==> src/rtl/control_hazard_unit.sv <==
// Control and hazard unit for the five-stage RSA decryption ASIP: ID decode,
// EX operand forwarding, load-use bubbles and single-slot branch squash.
module control_hazard_unit #(
    parameter int W = 5
) (
    input  logic         clock,
    input  logic         reset,
    input  logic [2:0]   opcode,
    input  logic [1:0]   func,
    input  logic [W-1:0] ra_id,
    input  logic [W-1:0] rb_id,
    input  logic [W-1:0] rw_id,
    input  logic [W-1:0] ra_ex,
    input  logic [W-1:0] rb_ex,
    input  logic [W-1:0] rw_ex,
    input  logic [W-1:0] rw_mem,
    input  logic [W-1:0] rw_wb,
    output logic [1:0]   branch,
    output logic [1:0]   ext_sel,
    output logic         rb_sel,
    output logic         wr_en,
    output logic         opb_sel,
    output logic         alu_func,
    output logic         wd_sel,
    output logic         wm_en,
    output logic [1:0]   forward_ra,
    output logic [1:0]   forward_rb,
    output logic         stall,
    output logic         flush
);

    localparam logic [2:0] OP_ALU_REG = 3'b000;
    localparam logic [2:0] OP_ALU_IMM = 3'b001;
    localparam logic [2:0] OP_LDR     = 3'b010;
    localparam logic [2:0] OP_STR     = 3'b011;
    localparam logic [2:0] OP_B       = 3'b100;

    localparam logic [1:0] FWD_RF  = 2'b00;
    localparam logic [1:0] FWD_MEM = 2'b01;
    localparam logic [1:0] FWD_WB  = 2'b10;

    typedef enum logic {
        ST_RUN   = 1'b0,
        ST_FLUSH = 1'b1
    } state_t;

    state_t r_state;
    state_t w_state_next;

    logic r_ex_wr;
    logic r_ex_ld;
    logic r_mem_wr;
    logic r_mem_ld;
    logic r_wb_wr;

    // Raw decode of the instruction currently in ID
    logic [1:0] w_dec_branch;
    logic [1:0] w_dec_ext_sel;
    logic       w_dec_rb_sel;
    logic       w_dec_wr_en;
    logic       w_dec_opb_sel;
    logic       w_dec_alu_func;
    logic       w_dec_wd_sel;
    logic       w_dec_wm_en;
    logic       w_dec_is_ld;
    logic       w_dec_is_b;
    logic       w_use_a;
    logic       w_use_b;
    logic [W-1:0] w_src_b;

    logic w_hazard;
    logic w_stall;
    logic w_flush;
    logic w_bubble;
    logic w_issue_wr;
    logic w_issue_ld;
    logic w_issue_b;

    // func[1] is reserved; only func[0] selects ADD/SUB
    logic w_unused;
    assign w_unused = func[1];

    always_comb begin
        w_dec_branch   = 2'b11;
        w_dec_ext_sel  = 2'b11;
        w_dec_rb_sel   = 1'b0;
        w_dec_wr_en    = 1'b0;
        w_dec_opb_sel  = 1'b0;
        w_dec_alu_func = 1'b0;
        w_dec_wd_sel   = 1'b0;
        w_dec_wm_en    = 1'b0;
        w_dec_is_ld    = 1'b0;
        w_dec_is_b     = 1'b0;
        w_use_a        = 1'b0;
        w_use_b        = 1'b0;
        w_src_b        = rb_id;
        case (opcode)
            OP_ALU_REG: begin
                w_dec_wr_en    = 1'b1;
                w_dec_alu_func = func[0];
                w_use_a        = 1'b1;
                w_use_b        = 1'b1;
            end
            OP_ALU_IMM: begin
                w_dec_ext_sel  = 2'b00;
                w_dec_opb_sel  = 1'b1;
                w_dec_wr_en    = 1'b1;
                w_dec_alu_func = func[0];
                w_use_a        = 1'b1;
            end
            OP_LDR: begin
                w_dec_ext_sel  = 2'b01;
                w_dec_opb_sel  = 1'b1;
                w_dec_wr_en    = 1'b1;
                w_dec_wd_sel   = 1'b1;
                w_dec_is_ld    = 1'b1;
                w_use_a        = 1'b1;
            end
            OP_STR: begin
                // Store data is read through port B from the rw field
                w_dec_ext_sel  = 2'b01;
                w_dec_opb_sel  = 1'b1;
                w_dec_rb_sel   = 1'b1;
                w_dec_wm_en    = 1'b1;
                w_use_a        = 1'b1;
                w_use_b        = 1'b1;
                w_src_b        = rw_id;
            end
            OP_B: begin
                w_dec_branch   = 2'b00;
                w_dec_ext_sel  = 2'b10;
                w_dec_is_b     = 1'b1;
            end
            default: begin
            end
        endcase
    end

    assign w_hazard = r_ex_ld &
                      ((w_use_a && (rw_ex == ra_id)) ||
                       (w_use_b && (rw_ex == w_src_b)));

    // The stalled instruction re-decodes with the load already in MEM, so the
    // hazard cannot repeat; FLUSH overrides any stall request
    assign w_stall  = (r_state == ST_RUN) && w_hazard;
    assign w_flush  = (r_state == ST_FLUSH);
    assign w_bubble = reset | w_stall | w_flush;

    assign stall = w_stall;
    assign flush = w_flush;

    always_comb begin
        branch   = 2'b11;
        ext_sel  = 2'b11;
        rb_sel   = 1'b0;
        wr_en    = 1'b0;
        opb_sel  = 1'b0;
        alu_func = 1'b0;
        wd_sel   = 1'b0;
        wm_en    = 1'b0;
        if (!w_bubble) begin
            branch   = w_dec_branch;
            ext_sel  = w_dec_ext_sel;
            rb_sel   = w_dec_rb_sel;
            wr_en    = w_dec_wr_en;
            opb_sel  = w_dec_opb_sel;
            alu_func = w_dec_alu_func;
            wd_sel   = w_dec_wd_sel;
            wm_en    = w_dec_wm_en;
        end
    end

    assign w_issue_wr = !w_bubble && w_dec_wr_en;
    assign w_issue_ld = !w_bubble && w_dec_is_ld;
    assign w_issue_b  = !w_bubble && w_dec_is_b;

    always_comb begin
        w_state_next = r_state;
        case (r_state)
            ST_RUN:   if (w_issue_b) w_state_next = ST_FLUSH;
            ST_FLUSH: w_state_next = ST_RUN;
            default:  w_state_next = ST_RUN;
        endcase
    end

    always_ff @(posedge clock) begin
        if (reset) begin
            r_state  <= ST_RUN;
            r_ex_wr  <= 1'b0;
            r_ex_ld  <= 1'b0;
            r_mem_wr <= 1'b0;
            r_mem_ld <= 1'b0;
            r_wb_wr  <= 1'b0;
        end else begin
            r_state  <= w_state_next;
            r_ex_wr  <= w_issue_wr;
            r_ex_ld  <= w_issue_ld;
            r_mem_wr <= r_ex_wr;
            r_mem_ld <= r_ex_ld;
            r_wb_wr  <= r_mem_wr;
        end
    end

    // A load in MEM has no data yet, so it never forwards from the MEM ALU path
    logic [W-1:0] w_src_ex [2];
    logic [1:0]   w_fwd    [2];

    assign w_src_ex[0] = ra_ex;
    assign w_src_ex[1] = rb_ex;

    generate
        for (genvar gi = 0; gi < 2; gi++) begin : g_fwd
            always_comb begin
                w_fwd[gi] = FWD_RF;
                if (r_mem_wr && !r_mem_ld && (rw_mem == w_src_ex[gi])) begin
                    w_fwd[gi] = FWD_MEM;
                end else if (r_wb_wr && (rw_wb == w_src_ex[gi])) begin
                    w_fwd[gi] = FWD_WB;
                end
            end
        end
    endgenerate

    assign forward_ra = w_fwd[0];
    assign forward_rb = w_fwd[1];

endmodule

==> config.mk <==
export PLATFORM = asap7
export DESIGN_NAME = control_hazard_unit
export DESIGN_NICKNAME = d
export VERILOG_FILES = /design/src/rtl/control_hazard_unit.sv
export SDC_FILE = /design/constraint.sdc
export NUM_CORES = 1
export LEC_CHECK = 0
export BUFFER_PORTS_ARGS = -buffer_cell BUFx3_ASAP7_75t_R
export CORE_AREA = 1 1 7.3 7.5
export CORNER = TC
export CTS_CLUSTER_DIAMETER = 40
export DETAILED_ROUTE_END_ITERATION = 8
export DIE_AREA = 0 0 8.3 8.5
export PLACE_DENSITY = 0.64
export SKIP_LAST_GASP = 1
export SYNTH_ARGS = -nofsm -noshare
export SYNTH_HDL_FRONTEND = slang
export SYNTH_SLANG_ARGS = --single-unit
==> constraint.sdc <==
# times in ps, capacitances in fF
create_clock -name clock -period 550 [get_ports clock]
set_clock_uncertainty 10 [all_clocks]
set_input_delay 110 -clock clock [delete_from_list [all_inputs] [get_ports clock]]
set_output_delay 110 -clock clock [all_outputs]
set_load 1 [all_outputs]
# Word level (Yosys, flattened, before mapping)
# Cells that the tools add are included.
dict set report word_totals {
  ff_bits 6
  inputBits 47
  out_inout_bits 16
  word_cells 65
}
dict set report classes {
  n_eq_ne 10
  muxes 24
  n_bitwise 4
  reduce_logical 21
}
# cell n
set op_table {}
lappend op_table {{5-bit == test} 6}
lappend op_table {{1-bit 2-to-1 mux} 14}
lappend op_table {{2-bit 2-to-1 mux} 7}
lappend op_table {{1-bit logical AND} 11}
lappend op_table {{3-bit by 2-bit == test with 1-bit output (second input constant)} 2}
lappend op_table {{2-bit case mux with 3 select lines} 1}
lappend op_table {{2-bit OR reduction} 3}
lappend op_table {{3-bit OR reduction} 2}
lappend op_table {{5-bit 2-to-1 mux} 1}
lappend op_table {{4-bit OR reduction} 1}
lappend op_table {{3-bit by 1-bit == test with 1-bit output (second input constant)} 1}
lappend op_table {{3-bit == test (second input constant)} 1}
lappend op_table {{3-bit zero test} 1}
lappend op_table {{1-bit zero test} 2}
lappend op_table {{1-bit OR} 2}
lappend op_table {{1-bit case mux with 2 select lines} 1}
lappend op_table {{1-bit bitwise AND} 1}
lappend op_table {{1-bit logical OR} 1}
lappend op_table {{1-bit inverter} 1}

# Longest topological paths before layout
# Gate-level depths: netlist of the first run.
dict set report logic_depth {
  depth_word 13
  depth_mapped 8
  ltp_nobuf 6
}

# Worst setup path before layout of the first run
# No wires, ideal clock.
dict set report synth_timing {
  path_kind {input-to-output}
  from {input port opcode[1]}
  to {output port wm_en}
  t_arrival_ps 327.9
  required_ps 430.0
  slack_ps 102.1
  cell_stages 8
  path_buffers 2
  cell_sequence {BUFx6f -> NAND2x2 -> OA211x2 -> OR4x1 -> OR4x1 -> OA31x2 -> AND2x4 -> BUFx2}
}
dict set report synth_between {
  elab_chain_cells 10
  elab_cells_between_ends 19
  cone_classes {4 x eq/ne; 5 x mux; 3 x bitwise; 7 x reduce/logical}
}
# element line
set synth_lines {}
lappend synth_lines {{from (decl)} 8} ;# input logic [2:0] opcode,
lappend synth_lines {{3-bit by 2-bit == test with 1-bit output (tied with other cells)} n/a}
lappend synth_lines {{5-bit 2-to-1 mux (tied with other cells)} 97} ;# case (opcode)
lappend synth_lines {{5-bit == test / 1-bit 2-to-1 mux (equally long branches)} {141, 97}}
lappend synth_lines {{1-bit logical AND, on equally long branches} {141, 140}}
lappend synth_lines {{1-bit logical OR} 140} ;# ((w_use_a && (rw_ex == ra_id)) ||
lappend synth_lines {{1-bit bitwise AND} 139} ;# assign w_hazard = r_ex_ld &
lappend synth_lines {{1-bit logical AND} 145} ;# assign w_stall = (r_state == ST_RUN) && w_hazard;
lappend synth_lines {{1-bit OR (2 in series)} 147} ;# assign w_bubble = reset | w_stall | w_flush;
lappend synth_lines {{1-bit 2-to-1 mux (*)} n/a}
lappend synth_lines {{to (decl)} 25} ;# output logic wm_en,
# Every way passes the cells marked *; elsewhere a longest branch is shown, timed or not.

# Worst setup path in the final report of the first run
dict set report layout_timing {
  from {input port opcode[2]}
  to {output port opb_sel}
}
dict set report layout_between {
  elab_chain_cells 10
  elab_cells_between_ends 20
  cone_classes {4 x eq/ne; 5 x mux; 3 x bitwise; 8 x reduce/logical}
}
# element line
set layout_lines {}
lappend layout_lines {{3-bit by 2-bit == test with 1-bit output (tied with other cells)} 97}
lappend layout_lines {{5-bit 2-to-1 mux (tied with other cells)} 97}
lappend layout_lines {{5-bit == test / 1-bit 2-to-1 mux (equally long branches)} {141, 97}}
lappend layout_lines {{1-bit logical AND, on equally long branches} {141, 140}}
lappend layout_lines {{1-bit logical OR} 140}
lappend layout_lines {{1-bit bitwise AND} 139}
lappend layout_lines {{1-bit logical AND} 145}
lappend layout_lines {{1-bit OR (2 in series)} 147}
lappend layout_lines {{1-bit 2-to-1 mux (*)} 161} ;# if (!w_bubble) begin
lappend layout_lines {{to (decl)} 22} ;# output logic opb_sel,
# Marked as above.

==> results of run 1 <==
## sequential cells by signal, indices dropped and copies added, names as in the netlist
register	cells
flush	1
r_ex_ld	1
r_mem_wr	1
r_mem_ld	1
r_ex_wr	1
r_wb_wr	1
## where the power goes
group	internal, mW	switching (mW)
registers	0.0135	0.000251
clock network	0.00551	0.00428
logic	0.0182	0.0107
total	0.0372	0.0152
## per-stage QoR
step                area (um^2)  hold WS, ps
finish                     19.8         37.4
global route               19.8         40.0
CTS                        19.8         37.9
detailed placement         19.6         39.3
global placement           19.6         38.3
floorplan                  13.3         37.7
## final cells by class
| class | instances | area (um^2) |
|---|---|---|
| clock buffers | 3 | 0.219 |
| fillers | 233 | 19.1 |
| inverters | 22 | 0.962 |
| multi-input cells | 81 | 10.2 |
| flip-flops and latches | 6 | 1.75 |
| well taps | 46 | 1.34 |
| repair buffers | 61 | 5.34 |
## worst reg2reg max path: stages (launching register included)
cell and delay (ps):
DFFHQNx1_ASAP7_75t_R 64, OA211x2_ASAP7_75t_R 43, OA31x2_ASAP7_75t_R 43, AND3x2_ASAP7_75t_R 32
## cell families (layout without fill, tap and decap cells)
family	count (synthesis)	in the layout
xor gates and xnor gates	23	23
and+or+nand+nor	39	39
buffers and inverters	26	86
AOI/OAI and AO/OA	19	19
DFF	6	6
## how the worst max path moves through the flow
stage              start        to  slack (ps)  cells after the start
6_report       opcode[2]   opb_sel          69                      8
5_1_grt        opcode[2]  alu_func          57                      8
4_1_cts        opcode[2]  alu_func          69                      8
3_5_place_dp   opcode[2]  alu_func          70                      8
3_3_place_gp   opcode[2]  alu_func          71                      8
2_1_floorplan  opcode[1]     wm_en         102                      8
## synthesized netlist by cell type, types with 2 or more instances
cell type and instances:
OR3x1_ASAP7_75t_R 4, NOR3x1_ASAP7_75t_R 2, XNOR2x2_ASAP7_75t_R 6, AND4x2_ASAP7_75t_R 3
AND3x1_ASAP7_75t_R 3, OA211x2_ASAP7_75t_R 4, DFFHQNx1_ASAP7_75t_R 6, AND3x2_ASAP7_75t_R 2
INVx1_ASAP7_75t_R 22, AND2x4_ASAP7_75t_R 2, OR4x1_ASAP7_75t_R 8, AND4x1_ASAP7_75t_R 5
XOR2x2_ASAP7_75t_R 16, BUFx2_ASAP7_75t_R 3, AND2x2_ASAP7_75t_R 3, NOR2x1_ASAP7_75t_R 5
AO21x1_ASAP7_75t_R 2, AOI211x1_ASAP7_75t_R 2, OA21x2_ASAP7_75t_R 6
## per-layer routing
layer	vias to the layer above	routed length, um	track usage [%]
M6	0	0	0
M5	0	20	2.50
M3	81	138	11.3
M7	-	0	0
M4	17	52	3.51
M2	610	119	12.2
M1	509	-	-
==> qor.log, run 1 <==
qor: routing.route.vias.total 1,217
qor: critical_path.crit_buf_inv 3
qor: synth.synth_comb_area_leader simple AND/OR/NAND/NOR gates
qor: clocking.post_cts_resized 0
qor: layout.flow.area_growth_from_synthesis 49.2%
qor: layout.layout.cells.most_common BUFx3_ASAP7_75t_R
qor: critical_path.r2r_cells 3
qor: place.place.detailed.instances 216
qor: worst_hold_path.holdCritPathClass reg -> reg
qor: critical_path.end_kind output pin
qor: clocking.post_cts_hold_buffer_count 0
qor: synth.synth_simple_gate_area_share 30.4%
qor: routing.totalWireLength 331 um
qor: power.cellPowerDensity 2650 mW/mm^2
qor: synth.synth-seq-area-share 13.2%
qor: clocking.worstSkewPairLatency 35 ps
qor: synth.synthesis.nets 160
qor: clocking.cts_buffer_depth 2
qor: synth.postSynth.asyncResetShare 0%
qor: routing.detail_route.first_pass.iterations 2
qor: grt.wire_length_of_the_first_global_routing_pass 542 um
qor: layout.finalNonFillerCells 219
qor: critical_path.sort_of_element_at_the_start_of_the_critical_path primary input
qor: critical_path.r2r_end r_ex_wr$_SDFF_PP0_
qor: sta.max_freq 2080 MHz
qor: floorplan.core_region_area 38.9 um^2
qor: synth.synth.avg_cell_area 0.117 um^2
qor: routing.drt_first_iter_violations 12
qor: synth.synthTopCellsByArea XOR2x2_ASAP7_75t_R 19%, DFFHQNx1_ASAP7_75t_R 13%, INVx1_ASAP7_75t_R 7.3%
qor: critical_path.rr_startpoint r_ex_ld$_SDFF_PP0_
qor: status.run_status finished clean
qor: critical_path.critical_path.max_stage_delay 42 ps
qor: critical_path.timing.setup.critical_path_class in -> out
qor: place.routability_congestion_estimate_from_global_placement 0.581
qor: critical_path.critPathMaxFanout 12
qor: layout.finalNetCount 222
qor: layout.layout_common_cells 61 x BUFx3_ASAP7_75t_R, 22 x INVx1_ASAP7_75t_R, 16 x XOR2x2_ASAP7_75t_R
qor: power.finalPower 0.0524 mW
qor: run.drv_cap 0
qor: synth.synth-warning-count 1
qor: power.power.ir.vdd_worst 0.000678 V
qor: floorplan.fp.dieH 8.50 um
qor: critical_path.critical_path.slowest_cell OR4x1_ASAP7_75t_R
qor: sta.setup_viol 0
qor: floorplan.fp-row-count 23
qor: layout.antennaDiodeCount 0
qor: sta.postLayoutSetupSlackWorst 69.0 ps
qor: sta.relSlewSlack 79.5%
qor: synth.synth_top_area_cell XOR2x2_ASAP7_75t_R
qor: floorplan.fp.dieW 8.30 um
qor: power.p_leak 17.5 nW
qor: sta.max_slew.worst_pin.slew 65.7 ps
qor: grt.global_route.overflow_total 0
qor: critical_path.cp.required 430 ps
qor: sta.report.final.hold_viol_count 0
qor: clocking.cts_inserted_buffers 3
qor: synth.number_of_distinct_library_cell_variants_in_the_gate_level_netlist_after_synthesis 28
qor: synth.synth_flop_cell DFFHQNx1_ASAP7_75t_R
qor: synth.yosys_register_bits 6
qor: synth.synth_fa_ha_area_share 0%
qor: critical_path.cp_data_arrival_time 361 ps
qor: worst_hold_path.timing.hold.worst_path_depth 1
qor: clocking.worst_setup_hold_path_clk_slew 12 ps
qor: grt.grt_util_all_layers 6.00%
qor: synth.synth-compound-area-share 18.5%
qor: floorplan.design.portCount 63
qor: critical_path.critical_path.top_delay_family simple AND/OR/NAND/NOR gates
qor: synth.syn-instance-count 113
qor: routing.route.detailed.drc 0
qor: routing.viasPerCell 5.56
qor: place.port_buffers 61
qor: sta.min_period 481 ps
qor: layout.final_layout_size_suffix_gt1_share 63.6%
qor: worst_hold_path.min_to r_mem_wr$_SDFF_PP0_
qor: sta.final_max_slew_viol_count 0
qor: routing.wire_per_inst 1.51 um
qor: layout.finish.utilization 50.9%
qor: clocking.cts.root.buffer_cell BUFx2_ASAP7_75t_R
qor: clocking.ctsHtreeMaxLevel 1
qor: floorplan.fp.dieArea 70.6 um^2
qor: worst_hold_path.worstHoldStart r_ex_wr$_SDFF_PP0_
qor: grt.vias_in_the_first_global_route 1,296
qor: critical_path.timing.critical_path.cells BUFx3 > INVx1 > AND4x1 > OR4x1 > OR4x1 > OA31x2 > AND2x4 > BUFx3
qor: routing.postRouteAntennaNets 0
qor: grt.grt_max_degree 13
qor: synth.synthesis.area 13.3 um^2
qor: synth.synth_top_area_share 19.3%
qor: clocking.cts_setup_buffers 0
qor: sta.rsz0062_at_grt no
qor: clocking.clock_sink_count 6
qor: place.post_placement_worst_setup_slack 70.2 ps
qor: synth.xor_xnor_fraction_of_synth_area 27.9%
qor: place.detailed_place_hpwl 297 um
qor: sta.fin_crit_sh 87.5%
qor: floorplan.floorplan.initialDensity 34.1%
qor: clocking.tritoncts built
qor: sta.setup-tns-final 0 ps
qor: critical_path.setup.reg_to_reg.worst_slack 347 ps
Power figures use the tool's default switching activity.
==> inputs of run 2 (changes only) <==
clock period = 450 ps   (was 550 ps; I/O delays follow)
==> run 2 against run 1 <==
Against the previous run: non-clock buffer count is 1 higher; first-iteration DRC count fell by 8.3%; largest power group unchanged; critical endpoint is now alu_func; routed wire length rose by 0.30%; clock power rose by 22%; sequential power rose by 22%; global-route usage down 0.052 points.
==> qor.log, run 2 (synthesis results as in run 1) <==
qor: status.run_status finished clean
qor: clocking.cts_inserted_buffers 3
qor: power.internal_power 0.0456 mW
qor: sta.report.final.hold_viol_count 0
qor: layout.filler_cell_count 221
qor: routing.postRouteAntennaNets 0
qor: sta.fin_crit_sh 95.7%
qor: place.port_buffers 61
qor: floorplan.floorplan.initialDensity 34.1%
qor: sta.setup_viol 0
qor: layout.flow.area_growth_from_synthesis 49.9%
qor: power.share_clk_of_total_power 18.6%
qor: critical_path.sort_of_element_at_the_start_of_the_critical_path primary input
qor: critical_path.r2r_end r_ex_wr$_SDFF_PP0_
qor: floorplan.fp.dieW 8.30 um
qor: critical_path.rr_startpoint r_ex_ld$_SDFF_PP0_
qor: sta.hold_slack 37.5 ps
qor: routing.drt_first_iter_violations 11
qor: routing.wire_per_inst 1.51 um
qor: critical_path.critPathMaxFanout 9
qor: clocking.tritoncts built
qor: clocking.clock_sink_count 6
qor: sta.max_freq 2320 MHz
qor: clocking.worstSkewPairLatency 35 ps
qor: floorplan.fp.dieArea 70.6 um^2
qor: clocking.post_cts_hold_buffer_count 0
qor: place.detailed_place_hpwl 296 um
qor: routing.route.detailed.drc 0
qor: layout.layout.cells.most_common BUFx3_ASAP7_75t_R
qor: run.drv_cap 0
qor: clocking.worst_setup_hold_path_clk_slew 12 ps
qor: floorplan.core_region_area 38.9 um^2
qor: power.share_of_total_power_in_sequential_cells 26.2%
qor: routing.totalWireLength 332 um
qor: grt.grt_util_all_layers 5.95%
qor: critical_path.cp_data_arrival_time 331 ps
qor: grt.vias_in_the_first_global_route 1,277
qor: sta.final_max_slew_viol_count 0
qor: layout.finalNetCount 223
qor: floorplan.fp-row-count 23
qor: sta.max_slew.worst_pin.slew 41.1 ps
qor: sta.rsz0062_at_grt no
qor: worst_hold_path.holdCritPathClass reg -> reg
qor: floorplan.fp.dieH 8.50 um
qor: critical_path.r2r_cells 3
qor: floorplan.design.portCount 63
qor: sta.setup-tns-final 0 ps
qor: routing.detail_route.first_pass.iterations 2
qor: grt.global_route.overflow_total 0
qor: layout.final_layout_size_suffix_gt1_share 63.8%
qor: power.cellPowerDensity 3230 mW/mm^2
qor: sta.min_period 431 ps
qor: place.routability_congestion_estimate_from_global_placement 0.583
qor: clocking.cts.root.buffer_cell BUFx2_ASAP7_75t_R
qor: critical_path.end_kind output pin
qor: power.finalPower 0.0642 mW
qor: sta.relSlewSlack 87.2%
qor: clocking.cts_setup_buffers 0
qor: worst_hold_path.timing.hold.worst_path_depth 1
qor: power.power.ir.vdd_worst 0.000772 V
qor: worst_hold_path.worstHoldStart r_ex_wr$_SDFF_PP0_
qor: clocking.cts_buffer_depth 2
qor: power.net-switching-power 0.0186 mW
qor: power.comb_power_share 55.3%
qor: critical_path.cp.required 350 ps
qor: layout.layout_common_cells 62 x BUFx3_ASAP7_75t_R, 22 x INVx1_ASAP7_75t_R, 16 x XOR2x2_ASAP7_75t_R
qor: clocking.ctsHtreeMaxLevel 1
qor: critical_path.setup.reg_to_reg.worst_slack 249 ps
qor: layout.antennaDiodeCount 0
qor: routing.viasPerCell 5.54
qor: critical_path.timing.setup.critical_path_class in -> out
qor: grt.grt_max_degree 13
qor: power.p_leak 17.6 nW
qor: power.switching_share 28.9%
qor: clocking.post_cts_resized 0
qor: routing.route.vias.total 1,219
qor: grt.wire_length_of_the_first_global_routing_pass 538 um
qor: worst_hold_path.min_to r_mem_wr$_SDFF_PP0_
==> run 2: worst max path at each step <==
stage                    from  endpoint  slack, ps
floorplan           opcode[1]     wm_en         42
global route         rw_ex[3]  alu_func         12
finish              opcode[1]  alu_func         19
detailed placement   rw_ex[3]  alu_func         20
CTS                  rw_ex[3]    rb_sel         19
global placement     rw_ex[4]  alu_func         17
==> run 2: stage by stage <==
stage / utilization (%) / setup slack [ps] / area [um^2] / instances
after floorplan: - / 42.1 / 13.3 / 113
after global placement: 50.6 / 17.5 / 19.7 / 217
after detailed placement: 50.6 / 19.8 / 19.7 / 217
after CTS: 51.1 / 18.6 / 19.9 / 220
after global routing: 51.1 / 11.7 / 19.9 / 220
final: 51.1 / 19.2 / 19.9 / 220
==> run 2: power by group through the flow <==
stage	clock network [mW]	logic, mW	registers [mW]
3_5_place_dp	0	0.0356	0.0172
5_1_grt	0.0129	0.0370	0.0168
2_1_floorplan	0	0.0212	0.0172
6_report	0.0119	0.0355	0.0168
4_1_cts	0.0123	0.0357	0.0168
3_3_place_gp	0	0.0353	0.0172
==> run 2: cell type report <==
type                            count  area, um^2  share of cell area, %
Timing Repair Buffer               62        5.42                   27.3
Inverter                           22       0.962                   4.84
Sequential cell                     6        1.75                   8.80
Clock buffer                        3       0.219                   1.10
Tap cell                           46        1.34                   6.74
Multi-Input combinational cell     81        10.2                   51.2
==> run 2: metal layers <==
| layer | vias up | GRT usage, % | wire (um) |
|---|---|---|---|
| M7 | - | 0 | 0 |
| M6 | 0 | 0 | 0 |
| M5 | 0 | 2.37 | 19 |
| M4 | 18 | 3.69 | 48 |
| M3 | 82 | 11.2 | 141 |
| M2 | 608 | 11.9 | 122 |
| M1 | 511 | - | - |
==> run 2: worst max-delay path, stage by stage <==
cell                 delay [ps]
BUFx3_ASAP7_75t_R            21
NAND2x2_ASAP7_75t_R          19
OA211x2_ASAP7_75t_R          36
OR4x1_ASAP7_75t_R            41
OR4x1_ASAP7_75t_R            42
OA31x2_ASAP7_75t_R           36
AND4x2_ASAP7_75t_R           25
BUFx3_ASAP7_75t_R            17
==> inputs of run 3 (changes only) <==
CTS_CLUSTER_DIAMETER = 10   (was 40)
RECOVER_POWER = 100   (was unset)
==> run 3 against run 2 <==
Against the previous run: global-route usage stayed put; largest power group unchanged; sequential power hardly changed; utilization is 0.71 points lower; die area stayed put; routed wire length is 0.90% lower; combinational power is 2% lower; total power is 0.78% lower.
==> qor.log, run 3 (synthesis results as in run 1) <==
qor: status.run_status finished clean
qor: run.drv_cap 0
qor: clocking.worst_setup_hold_path_clk_slew 12 ps
qor: layout.final_layout_size_suffix_gt1_share 63.8%
qor: critical_path.r2r_cells 3
qor: power.comb_power_share 54.7%
qor: power.cellPowerDensity 3250 mW/mm^2
qor: grt.vias_in_the_first_global_route 1,277
qor: sta.rsz0062_at_grt no
qor: routing.wire_per_inst 1.50 um
qor: routing.detail_route.first_pass.iterations 3
qor: sta.report.final.hold_viol_count 0
qor: critical_path.critical_path.max_stage_delay 42 ps
qor: power.p_leak 16.6 nW
qor: power.power.ir.vdd_worst 0.000772 V
qor: sta.max_slew.worst_pin.slew 41.0 ps
qor: sta.setup-tns-final 0 ps
qor: layout.multiInputGateArea 10.1 um^2
qor: critical_path.critical_path.slowest_cell OA31x2_ASAP7_75t_R
qor: power.switching_share 29.2%
qor: layout.finish.utilization 50.4%
qor: power.net-switching-power 0.0186 mW
qor: clocking.cts.root.buffer_cell BUFx2_ASAP7_75t_R
qor: routing.route.vias.total 1,212
qor: layout.finalNetCount 223
qor: clocking.clock_sink_count 6
qor: clocking.ctsHtreeMaxLevel 1
qor: sta.final_max_slew_viol_count 0
qor: critical_path.sort_of_element_at_the_start_of_the_critical_path primary input
qor: clocking.cts_buffer_depth 2
qor: floorplan.fp.dieW 8.30 um
qor: critical_path.setup.reg_to_reg.worst_slack 251 ps
qor: critical_path.timing.setup.critical_path_class in -> out
qor: power.share_of_total_power_in_sequential_cells 26.4%
qor: power.share_clk_of_total_power 18.9%
qor: critical_path.end_kind output pin
qor: place.routability_congestion_estimate_from_global_placement 0.583
qor: clocking.post_cts_resized 0
qor: clocking.tritoncts built
qor: sta.fin_crit_sh 96.5%
qor: floorplan.floorplan.initialDensity 34.1%
qor: clocking.worstSkewPairLatency 35 ps
qor: clocking.post_cts_hold_buffer_count 0
qor: critical_path.cp.required 350 ps
qor: floorplan.fp.dieH 8.50 um
qor: place.detailed_place_hpwl 296 um
qor: grt.wire_length_of_the_first_global_routing_pass 538 um
qor: place.port_buffers 61
qor: floorplan.fp.dieArea 70.6 um^2
qor: layout.flow.area_growth_from_synthesis 47.8%
qor: critical_path.timing.critical_path.cells BUFx2 > XOR2x2 > OR4x1 > OR3x1 > OA211x2 > OA31x2 > AND2x2 > BUFx3
qor: floorplan.design.portCount 63
qor: grt.grt_max_degree 13
qor: power.internal_power 0.0451 mW
qor: layout.antennaDiodeCount 0
qor: sta.setup_viol 0
qor: grt.global_route.overflow_total 0
qor: critical_path.cp_data_arrival_time 334 ps
qor: clocking.cts_setup_buffers 0
qor: routing.viasPerCell 5.51
qor: place.place.detailed.instances 217
qor: routing.drt_first_iter_violations 14
qor: sta.max_freq 2300 MHz
qor: worst_hold_path.holdCritPathClass reg -> reg
qor: grt.grt_util_all_layers 5.95%
qor: routing.postRouteAntennaNets 0
qor: routing.totalWireLength 329 um
qor: clocking.cts_inserted_buffers 3
qor: sta.relSlewSlack 87.2%
qor: worst_hold_path.timing.hold.worst_path_depth 1
qor: power.finalPower 0.0637 mW
qor: floorplan.core_region_area 38.9 um^2
qor: critical_path.critPathMaxFanout 6
qor: routing.route.detailed.drc 0
qor: layout.layout_common_cells 47 x BUFx3_ASAP7_75t_R, 22 x INVx1_ASAP7_75t_R, 18 x BUFx2_ASAP7_75t_R
qor: place.post_placement_worst_setup_slack 19.8 ps
qor: layout.filler_cell_count 225
qor: floorplan.fp-row-count 23
qor: sta.min_period 434 ps
qor: layout.sequential_cell_area 1.75 um^2
qor: sta.postLayoutSetupSlackWorst 15.5 ps
qor: layout.finalNonFillerCells 220
qor: layout.layout.cells.most_common BUFx3_ASAP7_75t_R
-- run 3: changes by cell type in the layout (fill, tap and decap cells not counted) --
cell / delta
AND2x4_ASAP7_75t_R: -1
BUFx3_ASAP7_75t_R: -15
BUFx2_ASAP7_75t_R: +15
AND2x2_ASAP7_75t_R: +1
-- run 3: worst max-delay path, delay by kind of cell --
kind	cells	cell delay, ps
AND/OR/NAND/NOR	3	99
XOR/XNOR	1	26
AO/OA/AOI/OAI	2	82
buffers and inverters	2	35
-- run 3: per-layer routing --
metal  vias to the layer above  wire (um)  track usage, %
M3                          86        141            11.2
M1                         511          -               -
M7                           -          0               0
M6                           0          0               0
M2                         600        118            11.9
M5                           0         18            2.37
M4                          15         50            3.69
-- run 3: final cells by class --
type                    instances  area share (%)
clock buffers                   3            1.12
inverters                      22            4.91
repair buffers                 62            26.5
multi-input cells              81            51.7
well taps                      46            6.84
flip-flops and latches          6            8.92
-- run 3: power groups by stage --
stage               Clock (mW)  Combinational (mW)  Sequential [mW]
CTS                     0.0123              0.0357           0.0168
global route            0.0129              0.0364           0.0168
floorplan                    0              0.0212           0.0172
finish                  0.0121              0.0349           0.0168
global placement             0              0.0353           0.0172
detailed placement           0              0.0356           0.0172
-- run 3: path summary, 6_finish.rpt --
check / start / endpoint
worst min register to register: r_ex_wr$_SDFF_PP0_ / r_mem_wr$_SDFF_PP0_
worst max-delay path: rw_ex[3] / wm_en
worst min-delay path: r_ex_wr$_SDFF_PP0_ / r_mem_wr$_SDFF_PP0_
worst max register to register: r_ex_ld$_SDFF_PP0_ / r_ex_wr$_SDFF_PP0_
-- run 3: metrics by stage --
| stage | cell area, um^2 | hold WS [ps] |
|---|---|---|
| 2_1_floorplan | 13.3 | 37.7 |
| 3_3_place_gp | 19.7 | 38.4 |
| 3_5_place_dp | 19.7 | 39.1 |
| 4_1_cts | 19.9 | 37.4 |
| 5_1_grt | 19.6 | 39.4 |
| 6_report | 19.6 | 37.4 |
